**src/rtl/tick_gen_multi.sv**
```systemverilog
// Prescaled multi-channel tick generator; optional fast-rate mode under `define FAST_FWD_EN.
// Latency: base_tick 1 cycle after prescaler wrap, tick_out 1 cycle after base_tick; div_ack/div_err 1 cycle after div_wr.
// Backpressure: none; a divisor write is accepted every cycle, en=0 freezes counting.
module tick_gen_multi #(
   parameter int NUM_CH  = 4,
   parameter int CH_W    = 2,
   parameter int PRE_W   = 10,
   parameter int PRE_DIV = 1000,
   parameter int CNT_W   = 10,
   parameter int DEF_DIV = 50
) (
   input  logic              origin_clk,
   input  logic              rst_n,
   input  logic              en,
   input  logic              clr,
   input  logic              div_wr,
   input  logic [CH_W-1:0]   div_sel,
   input  logic [CNT_W-1:0]  div_data,
   input  logic [NUM_CH-1:0] fast,
   output logic              div_ack,
   output logic              div_err,
   output logic              base_tick,
   output logic [NUM_CH-1:0] tick_out,
   output logic [NUM_CH-1:0] clk_out
);

   localparam logic [PRE_W-1:0] PRE_MAX = PRE_W'(PRE_DIV - 1);
   localparam logic [CNT_W-1:0] DEF_VAL = CNT_W'(DEF_DIV);

   logic [PRE_W-1:0]             pre_q, pre_d;
   logic                         base_tick_q, base_tick_d;
   logic [NUM_CH-1:0][CNT_W-1:0] ch_cnt_q, ch_cnt_d;
   logic [NUM_CH-1:0][CNT_W-1:0] div_q, div_d;
   logic [NUM_CH-1:0][CNT_W-1:0] thr;
   logic [NUM_CH-1:0]            tick_q, tick_d;
   logic [NUM_CH-1:0]            clk_q, clk_d;
   logic                         ack_q, ack_d;
   logic                         err_q, err_d;
   logic                         wr_ok;

   // Effective threshold per channel; fast mode runs at a quarter of the divisor, never below 1.
   always_comb begin
      for (int i = 0; i < NUM_CH; i++) begin
         thr[i] = div_q[i];
`ifdef FAST_FWD_EN
         if (fast[i]) begin
            thr[i] = ((div_q[i] >> 2) == '0) ? CNT_W'(1) : (div_q[i] >> 2);
         end
`endif
      end
   end

`ifndef FAST_FWD_EN
   logic unused_fast;
   assign unused_fast = ^fast;
`endif

   assign wr_ok = div_wr && (32'(div_sel) < NUM_CH) && (div_data != '0);

   always_comb begin
      pre_d       = pre_q;
      base_tick_d = 1'b0;
      ch_cnt_d    = ch_cnt_q;
      div_d       = div_q;
      tick_d      = '0;
      clk_d       = clk_q;
      ack_d       = wr_ok;
      err_d       = div_wr && !wr_ok;

      if (clr) begin
         pre_d    = '0;
         ch_cnt_d = '0;
         clk_d    = '0;
      end else if (en) begin
         if (pre_q == PRE_MAX) begin
            pre_d       = '0;
            base_tick_d = 1'b1;
         end else begin
            pre_d = pre_q + 1'b1;
         end
         // >= so a threshold lowered mid-count wraps at the next base tick.
         if (base_tick_q) begin
            for (int i = 0; i < NUM_CH; i++) begin
               if (ch_cnt_q[i] >= thr[i] - 1'b1) begin
                  ch_cnt_d[i] = '0;
                  tick_d[i]   = 1'b1;
                  clk_d[i]    = ~clk_q[i];
               end else begin
                  ch_cnt_d[i] = ch_cnt_q[i] + 1'b1;
               end
            end
         end
      end

      // A write restarts its channel's phase and suppresses that channel's tick on the same edge.
      for (int i = 0; i < NUM_CH; i++) begin
         if (wr_ok && (div_sel == CH_W'(i))) begin
            div_d[i]    = div_data;
            ch_cnt_d[i] = '0;
            tick_d[i]   = 1'b0;
            if (!clr) begin
               clk_d[i] = clk_q[i];
            end
         end
      end
   end

   always_ff @(posedge origin_clk or negedge rst_n) begin
      if (!rst_n) begin
         pre_q       <= '0;
         base_tick_q <= 1'b0;
         ch_cnt_q    <= '0;
         div_q       <= {NUM_CH{DEF_VAL}};
         tick_q      <= '0;
         clk_q       <= '0;
         ack_q       <= 1'b0;
         err_q       <= 1'b0;
      end else begin
         pre_q       <= pre_d;
         base_tick_q <= base_tick_d;
         ch_cnt_q    <= ch_cnt_d;
         div_q       <= div_d;
         tick_q      <= tick_d;
         clk_q       <= clk_d;
         ack_q       <= ack_d;
         err_q       <= err_d;
      end
   end

   assign base_tick = base_tick_q;
   assign tick_out  = tick_q;
   assign clk_out   = clk_q;
   assign div_ack   = ack_q;
   assign div_err   = err_q;

endmodule

```
**config.mk**
```make
export PLATFORM = ihp-sg13g2
export DESIGN_NAME = tick_gen_multi
export DESIGN_NICKNAME = d
export VERILOG_FILES = /design/src/rtl/tick_gen_multi.sv
export SDC_FILE = /design/constraint.sdc
export NUM_CORES = 1
export LEC_CHECK = 0
export ABC_CLOCK_PERIOD_IN_PS = 1900
export BUFFER_PORTS_ARGS = -buffer_cell sg13g2_buf_2
export CAP_MARGIN = 20
export CORE_MARGIN = 20
export CORE_UTILIZATION = 41
export CTS_BUF_LIST = sg13g2_buf_16
export CTS_CLUSTER_DIAMETER = 60
export DETAILED_ROUTE_END_ITERATION = 7
export PLACE_DENSITY_LB_ADDON = 0.05
export SLEW_MARGIN = 20
export SYNTH_ARGS = -nofsm -noshare
export SYNTH_HDL_FRONTEND = slang
export SYNTH_SLANG_ARGS = --single-unit
```
**constraint.sdc**
```tcl
create_clock -name origin_clk -period 1.9 [get_ports origin_clk]
set_input_delay 0 -clock origin_clk [delete_from_list [all_inputs] [get_ports origin_clk]]
set_output_delay 0 -clock origin_clk [all_outputs]
set_load 0.005 [all_outputs]
```
Word level (Yosys, flattened, before mapping)
Cells that the tools add are included.
{ "word_totals": {"reg_bits": 101, "inputBits": 21, "out_inout_bits": 11, "elab_cells": 107} }
{ "classes": {"addsub": 9, "magnitude_cmp": 4, "eq_ne": 8, "n_mux": 43, "bitwise_logic": 4, "n_reduce_logical": 22} }
{ "op_table": {"columns": ["op", "count"], "rows": [
  ["$mux 40", 3],
  ["$mux 10", 11],
  ["$add 10x1->10 const B", 5],
  ["$ge 10x10->1", 4],
  ["$sub 10x1->10 const B", 4],
  ["$mux 4", 6],
  ["$reduce_bool 3->1", 8],
  ["$mux 1", 23],
  ["$eq 10x10->1 const B", 1],
  ["$reduce_bool 10->1", 1],
  ["$ne 2x2->1 const B", 4],
  ["$reduce_and 2->1", 4],
  ["$logic_and 1x1->1", 6],
  ["$eq 2x2->1 const B", 2],
  ["$not 1->1", 4],
  ["$eq 2x1->1 const B", 1],
  ["$logic_not 2->1", 1],
  ["$reduce_bool 2->1", 1],
  ["$logic_not 1->1", 1]
]} }

Depth between registers and ports, before layout
Gate-level depths: netlist of the first run.
{ "logic_depth": {"ltp_word": 8, "mapped_depth": 12, "mapped_depth_nobuf": 9} }

Worst setup path after synthesis of the first run
OpenSTA, ideal clock, no wires.
{ "synth_timing": {"path_kind": "reg-to-reg", "startpoint": "register div_q[24] (netlist bit)", "endpoint": "register clk_q[2] (netlist: clk_out[2])", "setup_time_ps": 122, "arrival_ps": 1479, "t_required_ps": 1778, "path_slack_ps": 299, "path_stages_with_launch": 11, "path_buffers": 1, "synth_period_minus_slack_ps": 1601, "path_cell_list": "dfrbpq_1 > nor2b_1 > nand4_1 > buf_1 > nor3_1 > mux2_1 > nand3b_1 > a22oi_1 > a21o_1 > and3_1 > mux2_1"} }
{ "synth_via": {"elab_chain_len": 8} }
{ "synth_lines": {"columns": ["item", "line_no", "rtl"], "rows": [
  ["start, declared", "33", "logic [NUM_CH-1:0][CNT_W-1:0] div_q, div_d;"],
  ["start signal, assigned", "113", "div_q <= {NUM_CH{DEF_VAL}};"],
  ["start signal, assigned", "122", "div_q <= div_d;"],
  ["$sub 10x1->10 (*)", "84", "if (ch_cnt_q[i] >= thr[i] - 1'b1) begin"],
  ["$ge 10x10->1 (*)", "84", null],
  ["$mux 1 (*)", "84", null],
  ["$mux 4 (*)", "82", "if (base_tick_q) begin"],
  ["$mux 4 (*)", "74", "end else if (en) begin"],
  ["$mux 4 (*)", "70", "if (clr) begin"],
  ["$mux 1", "101", "if (!clr) begin"],
  ["$mux 1 (*)", "97", "if (wr_ok && (div_sel == CH_W'(i))) begin"],
  ["end signal, assigned", "124", "clk_q <= clk_d;"],
  ["end, declared", "36", "logic [NUM_CH-1:0] clk_q, clk_d;"]
]} }
Every way passes the cells marked *; elsewhere a longest branch is shown, timed or not. The select of a mux whose other input is x is not followed.
A chain may end at the register's enable or synchronous reset.

Worst setup path in the final report of the first run
Same ends and word-level chain as after synthesis.

==> out/results.txt, run 1 <==
DRC -> 0
Well tap count -> 0
Fin cells -> 848
TritonCTS clock tree -> built
Top cells by area, synth -> dfrbpq_1 (42%), mux2_1 (5.1%), o21ai_1 (5.0%)
Total chip power -> 5.77 mW
Fmax -> 570 MHz
Pwr/cell area -> 451 mW/mm^2
Setup Slack @ Placement -> 0.113 ns
Initial Utilization -> 42.6%
Critical R2R Capture -> clk_out[2]$_DFFE_PN0P_
Wl on Metal2 -> 11.6 mm
Largest net degree at the start of global routing -> 17
Placed Cells -> 811
Final setup viols -> 0
Critical path origin -> div_q[24]$_DFFE_PN1P_
Post-DRT Antenna Nets -> 0
Die Y-Extent -> 209 um
Area Growth Syn to Fin -> 9.57%
1st-iter DRT viols -> 211
Netlist cell types -> 35
Critical Path AT -> 1.85 ns
Worst VDD drop -> 8.65 mV
Share of cells above drive strength 1 -> 8.14%
Fraction of the yosys area taken by sequential cells -> 42.4%
Clock transition at the registers of the reported paths -> 0.03 ns
Wirelength, routed -> 22.0 mm
Status -> finished with violations
Worst endpoint required time -> 2.00 ns
Post-layout util -> 46.7%
GR Util All Layers -> 7.00%
Critical path type -> flop to flop
Flop-to-flop setup slack -> 0.14 ns
Worst-margin pin slew -> 0.321 ns
Worst-Skew Late Latency -> 0.22 ns
Core ar. -> 0.0274 mm^2
Clock skew -> 0.00747 ns
Leak Pwr -> 973 nW
R2R cell count -> 9
Post-layout minimum cycle time -> 1.76 ns
Period utilization -> 92.4%
First-pass GRT wire length -> 35.0 mm
H-tree depth -> 4
Std-Cell Rows -> 43
Crit-path max FO -> 4
Critical path endpoint -> clk_out[2]$_DFFE_PN0P_
Failing checks -> max-fanout violations
Die area -> 0.0435 mm^2
Worst hold slack -> 0.0387 ns
Hold Vio Cnt, Final -> 0
Metal4 wire len -> 386 um
Syn_area_per_cell -> 15.0 um^2
Gr ovfl total -> 0
Largest area contributor in the netlist -> dfrbpq_1
Max-cap viol count -> 0
Chip Width -> 209 um
Hpwl dp -> 16.6 mm
Slew Limit Fails -> 0
TritonRoute pass-1 iters -> 4
CTS Buf Count -> 17
I/O pin cnt -> 32
IO Port Bufs -> 27
Min-delay src -> div_data[0]
Synth Instances -> 779
Main flop type after synthesis -> dfrbpq_1
Most frequent cell after synthesis -> dfrbpq_1
Vias -> 5448
Ys Warns -> 1
Crit path capture type -> flop
WL/cell -> 25.9 um
Rel. slew slack -> 87.2%
Nets -> 860
Via density -> 6.42
Synth Net Count -> 800
Number of inserted diodes -> 0
Vias in the first global route -> 5577
Post-Synthesis Cell Area -> 0.0117 mm^2
CTS Buffer Depth -> 2
Synth cell count leaders -> dfrbpq_1 (101), nor2_1 (69), nand2_1 (67), o21ai_1 (64), inv_1 (47)
Post-synthesis register bit count -> 101
Max-fanout violation count -> 1
Worst hold path class -> input pin to flop
Filler cells -> 1647
Clock Sinks -> 101
Initial antenna violation count -> 0
Routability cong. -> 0.487
Worst setup SP type -> flop
Setup WS post-layout -> 0.145 ns
Clock root cell -> buf_16
Metal3 wire len -> 10.0 mm
Reg-to-Reg Start -> div_q[24]$_DFFE_PN1P_
Share of the synthesized area in the top cell type -> 42.4%
where the power goes:
group | switching (mW) | internal [mW]
Clock | 0.653 | 1.31
Sequential | 0.138 | 3.08
Combinational | 0.322 | 0.263
Total | 1.11 | 4.65
cells by family after synthesis:
logic type	share of synthesized area, %
and+or+nand+nor	26.0
DFF	42.4
AOI/OAI and AO/OA	14.2
buffers and inverters	7.08
xor gates and xnor gates	4.98
muxes	5.31
metrics by stage:
step	cell area [um^2]	setup TNS, ns
global route	12800	-0.000474
CTS	12700	0
finish	12800	0
global placement	11800	0
detailed placement	11800	0
floorplan	11700	0
cell usage in the layout, fill, tap and decap left out, types with 2 or more instances in the layout:
cell type      count
dfrbpq_1         100
nor2_1            67
nand2_1           67
o21ai_1           64
inv_1             58
buf_1             55
a21oi_1           44
nand3_1           39
buf_2             35
mux2_1            33
and2_1            31
nand4_1           28
xnor2_1           27
nand2b_1          23
nor2b_1           21
a221oi_1          20
a22oi_1           19
nor3_1            18
buf_16            17
a21o_1            13
xor2_1            13
and3_1            10
nand3b_1           8
dlygate4sd3_1      6
nor4_1             5
or2_1              5
nor3_2             3
nor2_2             3
and4_1             3
or3_1              2
nor2b_2            2
worst max-delay path, cell delays in order, from the launching register on:
cell and delay, ns:
dfrbpq_1 0.22, nor2b_2 0.15, nand4_1 0.15, nor3_1 0.19
mux2_1 0.22, nand3b_1 0.11, a22oi_1 0.12, a21o_1 0.17
and3_1 0.15, mux2_1 0.16
final cells by class:
class | instances | area (um^2) | share of cell area, %
multi-input cells | 575 | 5910 | 46.3
inverters | 47 | 256 | 2.00
clock buffers | 17 | 771 | 6.04
flip-flops and latches | 101 | 4950 | 38.7
repair buffers | 97 | 829 | 6.49
clock inverters | 11 | 59.9 | 0.469
layer usage:
layer | track usage, % | part of all wire (%)
Metal5 | 0 | 0
Metal4 | 0 | 1.8
Metal3 | 11.7 | 46
Metal2 | 16.8 | 53
sequential cells by signal, indices dropped and copies added (netlist names):
signal	count
base_tick	1
ch_cnt_q	40
clk_out	4
div_ack	1
div_err	1
div_q	40
pre_q	10
tick_out	4
worst min-delay path by stage:
stage / to / slack [ns] / depth (start not counted)
2_1_floorplan: div_q[35]$_DFFE_PN1P_ / 0.08 / 1
6_report: div_q[30]$_DFFE_PN0P_ / 0.04 / 2
4_1_cts: div_q[17]$_DFFE_PN0P_ / 0.006 / 2
3_3_place_gp: div_err$_DFF_PN0_ / 0.21 / 3
5_1_grt: div_q[18]$_DFFE_PN0P_ / 0.01 / 2
3_5_place_dp: div_err$_DFF_PN0_ / 0.21 / 3
what timing repair did:
action / in CTS / in global routing
hold buffers: 6 / 0
setup buffers: 0 / 3
endpoints found under the hold margin: 10 / 0
resized for setup: 0 / 10
setup endpoints to repair: 0 / 35
Power figures use the tool's default switching activity.
==> run 2, diff against run 1 <==
Settings changed: CTS_BUF_LIST sg13g2_buf_16 to not set.
==> run 2 against run 1 <==
  * The flow still finishes with violations (max-fanout violations)
  * Hold slack improved by 0.022 ns
  * Via count rose by 0.79%
  * Cell count grew 0.94%
  * Core utilization grew 0.40 points
  * Cell area up 0.85%
  * Critical path type unchanged
  * Register-to-register slack about the same
  * Clock power barely moved
  * Setup slack improved by 0.0057 ns
  * Power fell by 0.32%
  * First-iteration DRC count increased by 11%
==> out/results.txt, run 2 (synthesized netlist as in run 1, its figures left out) <==
Gr ovfl total -> 0 (unchanged)
Die Y-Extent -> 209 um (unchanged)
Commonest non-fill, non-tap cell in the layout -> dfrbpq_1 (unchanged)
Chip Width -> 209 um (unchanged)
Post-layout minimum cycle time -> 1.75 ns (was 1.76 ns)
Slew Limit Fails -> 0 (unchanged)
Fmax -> 572 MHz (was 570 MHz)
WL/cell -> 25.7 um (was 25.9 um)
Worst setup SP type -> flop (unchanged)
Pwr/cell area -> 446 mW/mm^2 (was 451 mW/mm^2)
IO Port Bufs -> 27 (unchanged)
Initial Utilization -> 42.6% (unchanged)
Initial antenna violation count -> 0 (unchanged)
CTS Buf Count -> 17 (unchanged)
Period utilization -> 92.1% (was 92.4%)
Crit path capture type -> flop (unchanged)
Area Growth Syn to Fin -> 10.5% (was 9.57%)
H-tree depth -> 4 (unchanged)
Routability cong. -> 0.487 (unchanged)
GR Util All Layers -> 7.01% (was 7.00%)
Clock skew -> 0.00523 ns (was 0.00747 ns)
Hold Vio Cnt, Final -> 0 (unchanged)
Failing checks -> max-fanout violations (unchanged)
Worst endpoint required time -> 2.09 ns (was 2.00 ns)
Core ar. -> 0.0274 mm^2 (unchanged)
Status -> finished with violations (unchanged)
Rel. slew slack -> 87.3% (was 87.2%)
Wirelength, routed -> 22.0 mm (unchanged)
Worst-Skew Late Latency -> 0.30 ns (was 0.22 ns)
1st-iter DRT viols -> 234 (was 211)
Via density -> 6.41 (was 6.42)
Worst hold slack -> 0.0608 ns (was 0.0387 ns)
Clock transition at the registers of the reported paths -> 0.03 ns (about the same)
Max-fanout violation count -> 1 (unchanged)
Largest net degree at the start of global routing -> 17 (unchanged)
Worst hold path class -> input pin to flop (unchanged)
Critical path type -> flop to flop (unchanged)
Setup TNS -> 0 ns (unchanged)
TritonRoute pass-1 iters -> 4 (unchanged)
Post-DRT Antenna Nets -> 0 (unchanged)
Largest regs -> ch_cnt_q (40), div_q (40), pre_q (10) (unchanged)
Well tap count -> 0 (unchanged)
Vias -> 5491 (was 5448)
Worst-margin pin slew -> 0.318 ns (was 0.321 ns)
Number of inserted diodes -> 0 (unchanged)
Clock Sinks -> 101 (unchanged)
Max-cap viol count -> 0 (unchanged)
Worst VDD drop -> 9.71 mV (was 8.65 mV)
Crit-path max FO -> 4 (unchanged)
Final setup viols -> 0 (unchanged)
Hpwl dp -> 16.6 mm (unchanged)
Most frequent cells in the layout -> dfrbpq_1 (100), nor2_1 (67), nand2_1 (67) (unchanged)
Leak Pwr -> 969 nW (was 973 nW)
Nets -> 868 (was 860)
Critical Path AT -> 1.93 ns (was 1.85 ns)
TritonCTS clock tree -> built (unchanged)
First-pass GRT wire length -> 35.1 mm (was 35.0 mm)
Std-Cell Rows -> 43 (unchanged)
Die area -> 0.0435 mm^2 (unchanged)
I/O pin cnt -> 32 (unchanged)
Share of cells above drive strength 1 -> 8.06% (was 8.14%)
CTS Buffer Depth -> 2 (unchanged)
Flop-to-flop setup slack -> 0.15 ns (was 0.14 ns)
Vias in the first global route -> 5604 (was 5577)
Clock root cell -> buf_8 (was buf_16)
DRC -> 0 (unchanged)
run 2: cell count changes in the layout (fill, tap and decap cells not counted), sizes merged:
cell	before	now
dlygate4sd3	6	14
run 2: path summary, 6_finish.rpt:
check / cells past startpoint / endpoint / from
min: 3 / div_q[25]$_DFFE_PN1P_ / div_sel[1]
max in group asynchronous: 4 / div_q[31]$_DFFE_PN1P_ / rst_n
min in group asynchronous: 2 / div_q[21]$_DFFE_PN1P_ / rst_n
max reg2reg: 9 / clk_out[2]$_DFFE_PN0P_ / div_q[24]$_DFFE_PN1P_
min reg2reg: 2 / div_q[4]$_DFFE_PN1P_ / div_q[4]$_DFFE_PN1P_
max: 9 / clk_out[2]$_DFFE_PN0P_ / div_q[24]$_DFFE_PN1P_
run 2: critical path, stage by stage, from the launching register on:
cell and delay [ns]:
dfrbpq_1 0.22, nor2b_2 0.15, nand4_1 0.15, nor3_1 0.19, mux2_1 0.21, nand3b_1 0.11
a22oi_1 0.13, a21o_1 0.17, and3_1 0.15, mux2_1 0.16
run 2: repair_timing:
item / 4_1_cts / 5_1_grt
endpoints found under the hold margin: 47 / 0
gates resized for setup: 0 / 10
endpoints found under the setup margin: 0 / 35
setup buffers: 0 / 3
hold buffers: 14 / 0
run 2: per-layer routing:
layer	track usage, %	vias up	wire (um)
Metal1	-	2911	-
Metal4	0	0	354
Metal2	16.8	2498	11600
Metal5	0	-	0
Metal3	11.7	82	10000
run 2: through the flow:
stage	instances	total power [mW]	worst slack [ns]	area [um^2]	util [%]
floorplan	779	3.65	0.299	11700	-
global placement	811	3.79	0.117	11800	43.1
detailed placement	811	3.81	0.113	11800	43.1
CTS	853	5.78	0.101	12800	46.8
global route	856	5.98	-0.0125	12900	47.1
finish	856	5.75	0.151	12900	47.1
run 2: layout make-up:
cell class	instances	area, um^2
Multi-Input combinational cell	575	5910
Timing Repair Buffer	105	960
Clock inverter	11	59.9
Clock buffer	17	749
Fill cell	1640	14500
Sequential cell	101	4950
Inverter	47	256
run 2: power breakdown:
part / switching, mW / internal, mW
sequential: 0.138 / 3.08
combinational: 0.323 / 0.271
clock: 0.658 / 1.28
==> run 3, diff against run 2 <==
Settings changed: CTS_BUF_LIST set to sg13g2_buf_8.
==> run 3 against run 2 <==
  * The flow still finishes with violations (max-fanout violations)
  * Maximum frequency decreased by 1.0%
  * Die area unchanged
  * Clock-buffer cell count unchanged
  * Setup slack got worse by 0.019 ns
  * Clock skew increased by 0.0025 ns
  * Power decreased by 13%
  * Cell area decreased by 3.6%
  * First-iteration DRC count increased by 11%
  * Largest power group unchanged
  * Register-to-register slack got worse by 0.02 ns
  * Global-route usage about the same
  * Critical path depth unchanged
  * Via count decreased by 0.11%
==> out/results.txt, run 3 (synthesized netlist as in run 1, its figures left out) <==
Top delay family on crit path -> simple AND/OR/NAND/NOR gates (unchanged)
Largest regs -> ch_cnt_q (40), div_q (40), pre_q (10) (unchanged)
Total chip power -> 5.03 mW (was 5.75 mW)
Share of cells above drive strength 1 -> 8.13% (was 8.06%)
Std-Cell Rows -> 43 (unchanged)
Clk pwr share -> 24.3% (was 33.7%)
Worst setup SP type -> flop (unchanged)
CTS Buf Count -> 17 (unchanged)
Routability cong. -> 0.487 (unchanged)
Critical Path AT -> 1.89 ns (was 1.93 ns)
Die Y-Extent -> 209 um (unchanged)
Setup WS post-layout -> 0.132 ns (was 0.151 ns)
Slew Limit Fails -> 0 (unchanged)
Period utilization -> 93.1% (was 92.1%)
Fin cells -> 849 (was 856)
Worst-margin pin slew -> 0.323 ns (was 0.318 ns)
Core ar. -> 0.0274 mm^2 (unchanged)
Flop-to-flop setup slack -> 0.13 ns (was 0.15 ns)
Clock skew -> 0.00776 ns (was 0.00523 ns)
Clock transition at the registers of the reported paths -> 0.03 ns (about the same)
Most frequent cells in the layout -> dfrbpq_1 (100), nor2_1 (67), nand2_1 (67) (unchanged)
Crit path cell chain -> nor2b_2 > nand4_1 > nor3_1 > mux2_1 > nand3b_1 > a22oi_1 > a21o_1 > and3_1 > mux2_1 (unchanged)
Max-fanout violation count -> 1 (unchanged)
Worst hold slack -> 0.0254 ns (was 0.0608 ns)
Final setup viols -> 0 (unchanged)
Die area -> 0.0435 mm^2 (unchanged)
Hold Vio Cnt, Final -> 0 (unchanged)
Worst Hold Depth -> 2 (was 3)
Clock root cell -> buf_8 (unchanged)
Post-layout util -> 45.4% (was 47.1%)
R2R cell count -> 9 (unchanged)
Area Growth Syn to Fin -> 6.53% (was 10.5%)
Nets -> 861 (was 868)
Max-cap viol count -> 0 (unchanged)
Well tap count -> 0 (unchanged)
Rel. slew slack -> 87.1% (was 87.3%)
Crit path buffers/inverters -> 0 (unchanged)
Chip Width -> 209 um (unchanged)
First-pass GRT wire length -> 35.0 mm (was 35.1 mm)
Setup TNS -> 0 ns (unchanged)
Worst-Skew Late Latency -> 0.24 ns (was 0.30 ns)
Internal power -> 4.01 mW (was 4.63 mW)
P_sw -> 1.01 mW (was 1.12 mW)
Setup Slack @ Placement -> 0.113 ns (unchanged)
Hpwl dp -> 16.6 mm (unchanged)
Combinational share of power -> 11.7% (was 10.3%)
Critical path's largest stage delay -> 0.23 ns (was 0.22 ns)
Vias -> 5485 (was 5491)
Pwr/cell area -> 405 mW/mm^2 (was 446 mW/mm^2)
WL/cell -> 25.8 um (was 25.7 um)
Leak Pwr -> 983 nW (was 969 nW)
IO Port Bufs -> 27 (unchanged)
Crit path max-delay cell type -> dfrbpq_1 (unchanged)
Design Area, Final -> 0.0124 mm^2 (was 0.0129 mm^2)
Critical path type -> flop to flop (unchanged)
Post-layout minimum cycle time -> 1.77 ns (was 1.75 ns)
Levels on crit path -> 9 (unchanged)
Post-DRT Antenna Nets -> 0 (unchanged)
Initial antenna violation count -> 0 (unchanged)
Vias in the first global route -> 5583 (was 5604)
Crit path capture type -> flop (unchanged)
Gr ovfl total -> 0 (unchanged)
H-tree depth -> 4 (unchanged)
Largest net degree at the start of global routing -> 17 (unchanged)
Reg power frac -> 64.0% (was 56.0%)
I/O pin cnt -> 32 (unchanged)
Filler cells -> 1680 (was 1640)
Area after DPL -> 0.0118 mm^2 (unchanged)
TritonRoute pass-1 iters -> 4 (unchanged)
Wirelength, routed -> 21.9 mm (was 22.0 mm)
Initial Utilization -> 42.6% (unchanged)
CTS Buffer Depth -> 2 (unchanged)
Commonest non-fill, non-tap cell in the layout -> dfrbpq_1 (unchanged)
Placed Cells -> 811 (unchanged)
Crit-path max FO -> 4 (unchanged)
Failing checks -> max-fanout violations (unchanged)
1st-iter DRT viols -> 260 (was 234)
Net Sw Frac -> 20.1% (was 19.5%)
DRC -> 0 (unchanged)
Number of inserted diodes -> 0 (unchanged)
Most used cell, CP -> mux2_1 (unchanged)
Status -> finished with violations (unchanged)
Worst VDD drop -> 8.62 mV (was 9.71 mV)
Worst endpoint required time -> 2.03 ns (was 2.09 ns)
Via density -> 6.46 (was 6.41)
Fmax -> 566 MHz (was 572 MHz)
Clock Sinks -> 101 (unchanged)
GR Util All Layers -> 6.98% (was 7.01%)
Worst hold path class -> input pin to flop (unchanged)
TritonCTS clock tree -> built (unchanged)
-- run 3: worst paths after layout --
kind                                        from                     end
min reg2reg                 div_q[4]$_DFFE_PN1P_    div_q[4]$_DFFE_PN1P_
max reg2reg                div_q[24]$_DFFE_PN1P_  clk_out[2]$_DFFE_PN0P_
min in group asynchronous                  rst_n   div_q[21]$_DFFE_PN1P_
max                        div_q[24]$_DFFE_PN1P_  clk_out[2]$_DFFE_PN0P_
min                                  div_data[8]   div_q[18]$_DFFE_PN0P_
max in group asynchronous                  rst_n   div_q[31]$_DFFE_PN1P_
-- run 3: per-layer routing --
metal / global-route usage [%] / routed length (um) / up-vias
Metal1: - / - / 2902
Metal3: 11.6 / 10100 / 89
Metal5: 0 / 0 / -
Metal4: 0.0206 / 517 / 0
Metal2: 16.8 / 11400 / 2494
-- run 3: cell type report --
type / count / area (um^2) / area share (%)
multi-input combinational: 575 / 5910 / 47.6
sequential: 101 / 4950 / 39.8
timing repair buffer: 98 / 846 / 6.81
clock buffer: 17 / 401 / 3.23
inverter: 47 / 256 / 2.06
clock inverter: 11 / 59.9 / 0.482
-- run 3: worst register-to-register path: stages (launching register included) --
cell,delay [ns]
dfrbpq_1,0.23
nor2b_2,0.15
nand4_1,0.15
nor3_1,0.20
mux2_1,0.21
nand3b_1,0.11
a22oi_1,0.13
a21o_1,0.17
and3_1,0.15
mux2_1,0.16
-- run 3: what timing repair did --
action	4_1_cts	5_1_grt
setup endpoints to repair	0	35
hold buffers	6	1
endpoints found under the hold margin	16	1
resized for setup	0	10
setup buffers	0	3
-- run 3: power groups by stage --
stage                     registers, mW  clock network (mW)  logic, mW
after CTS                          3.21                1.26      0.577
final                              3.22                1.22      0.587
after floorplan                    3.18                   0      0.473
after detailed placement           3.24                   0      0.568
after global placement             3.24                   0      0.556
after global routing               3.24                1.35      0.657
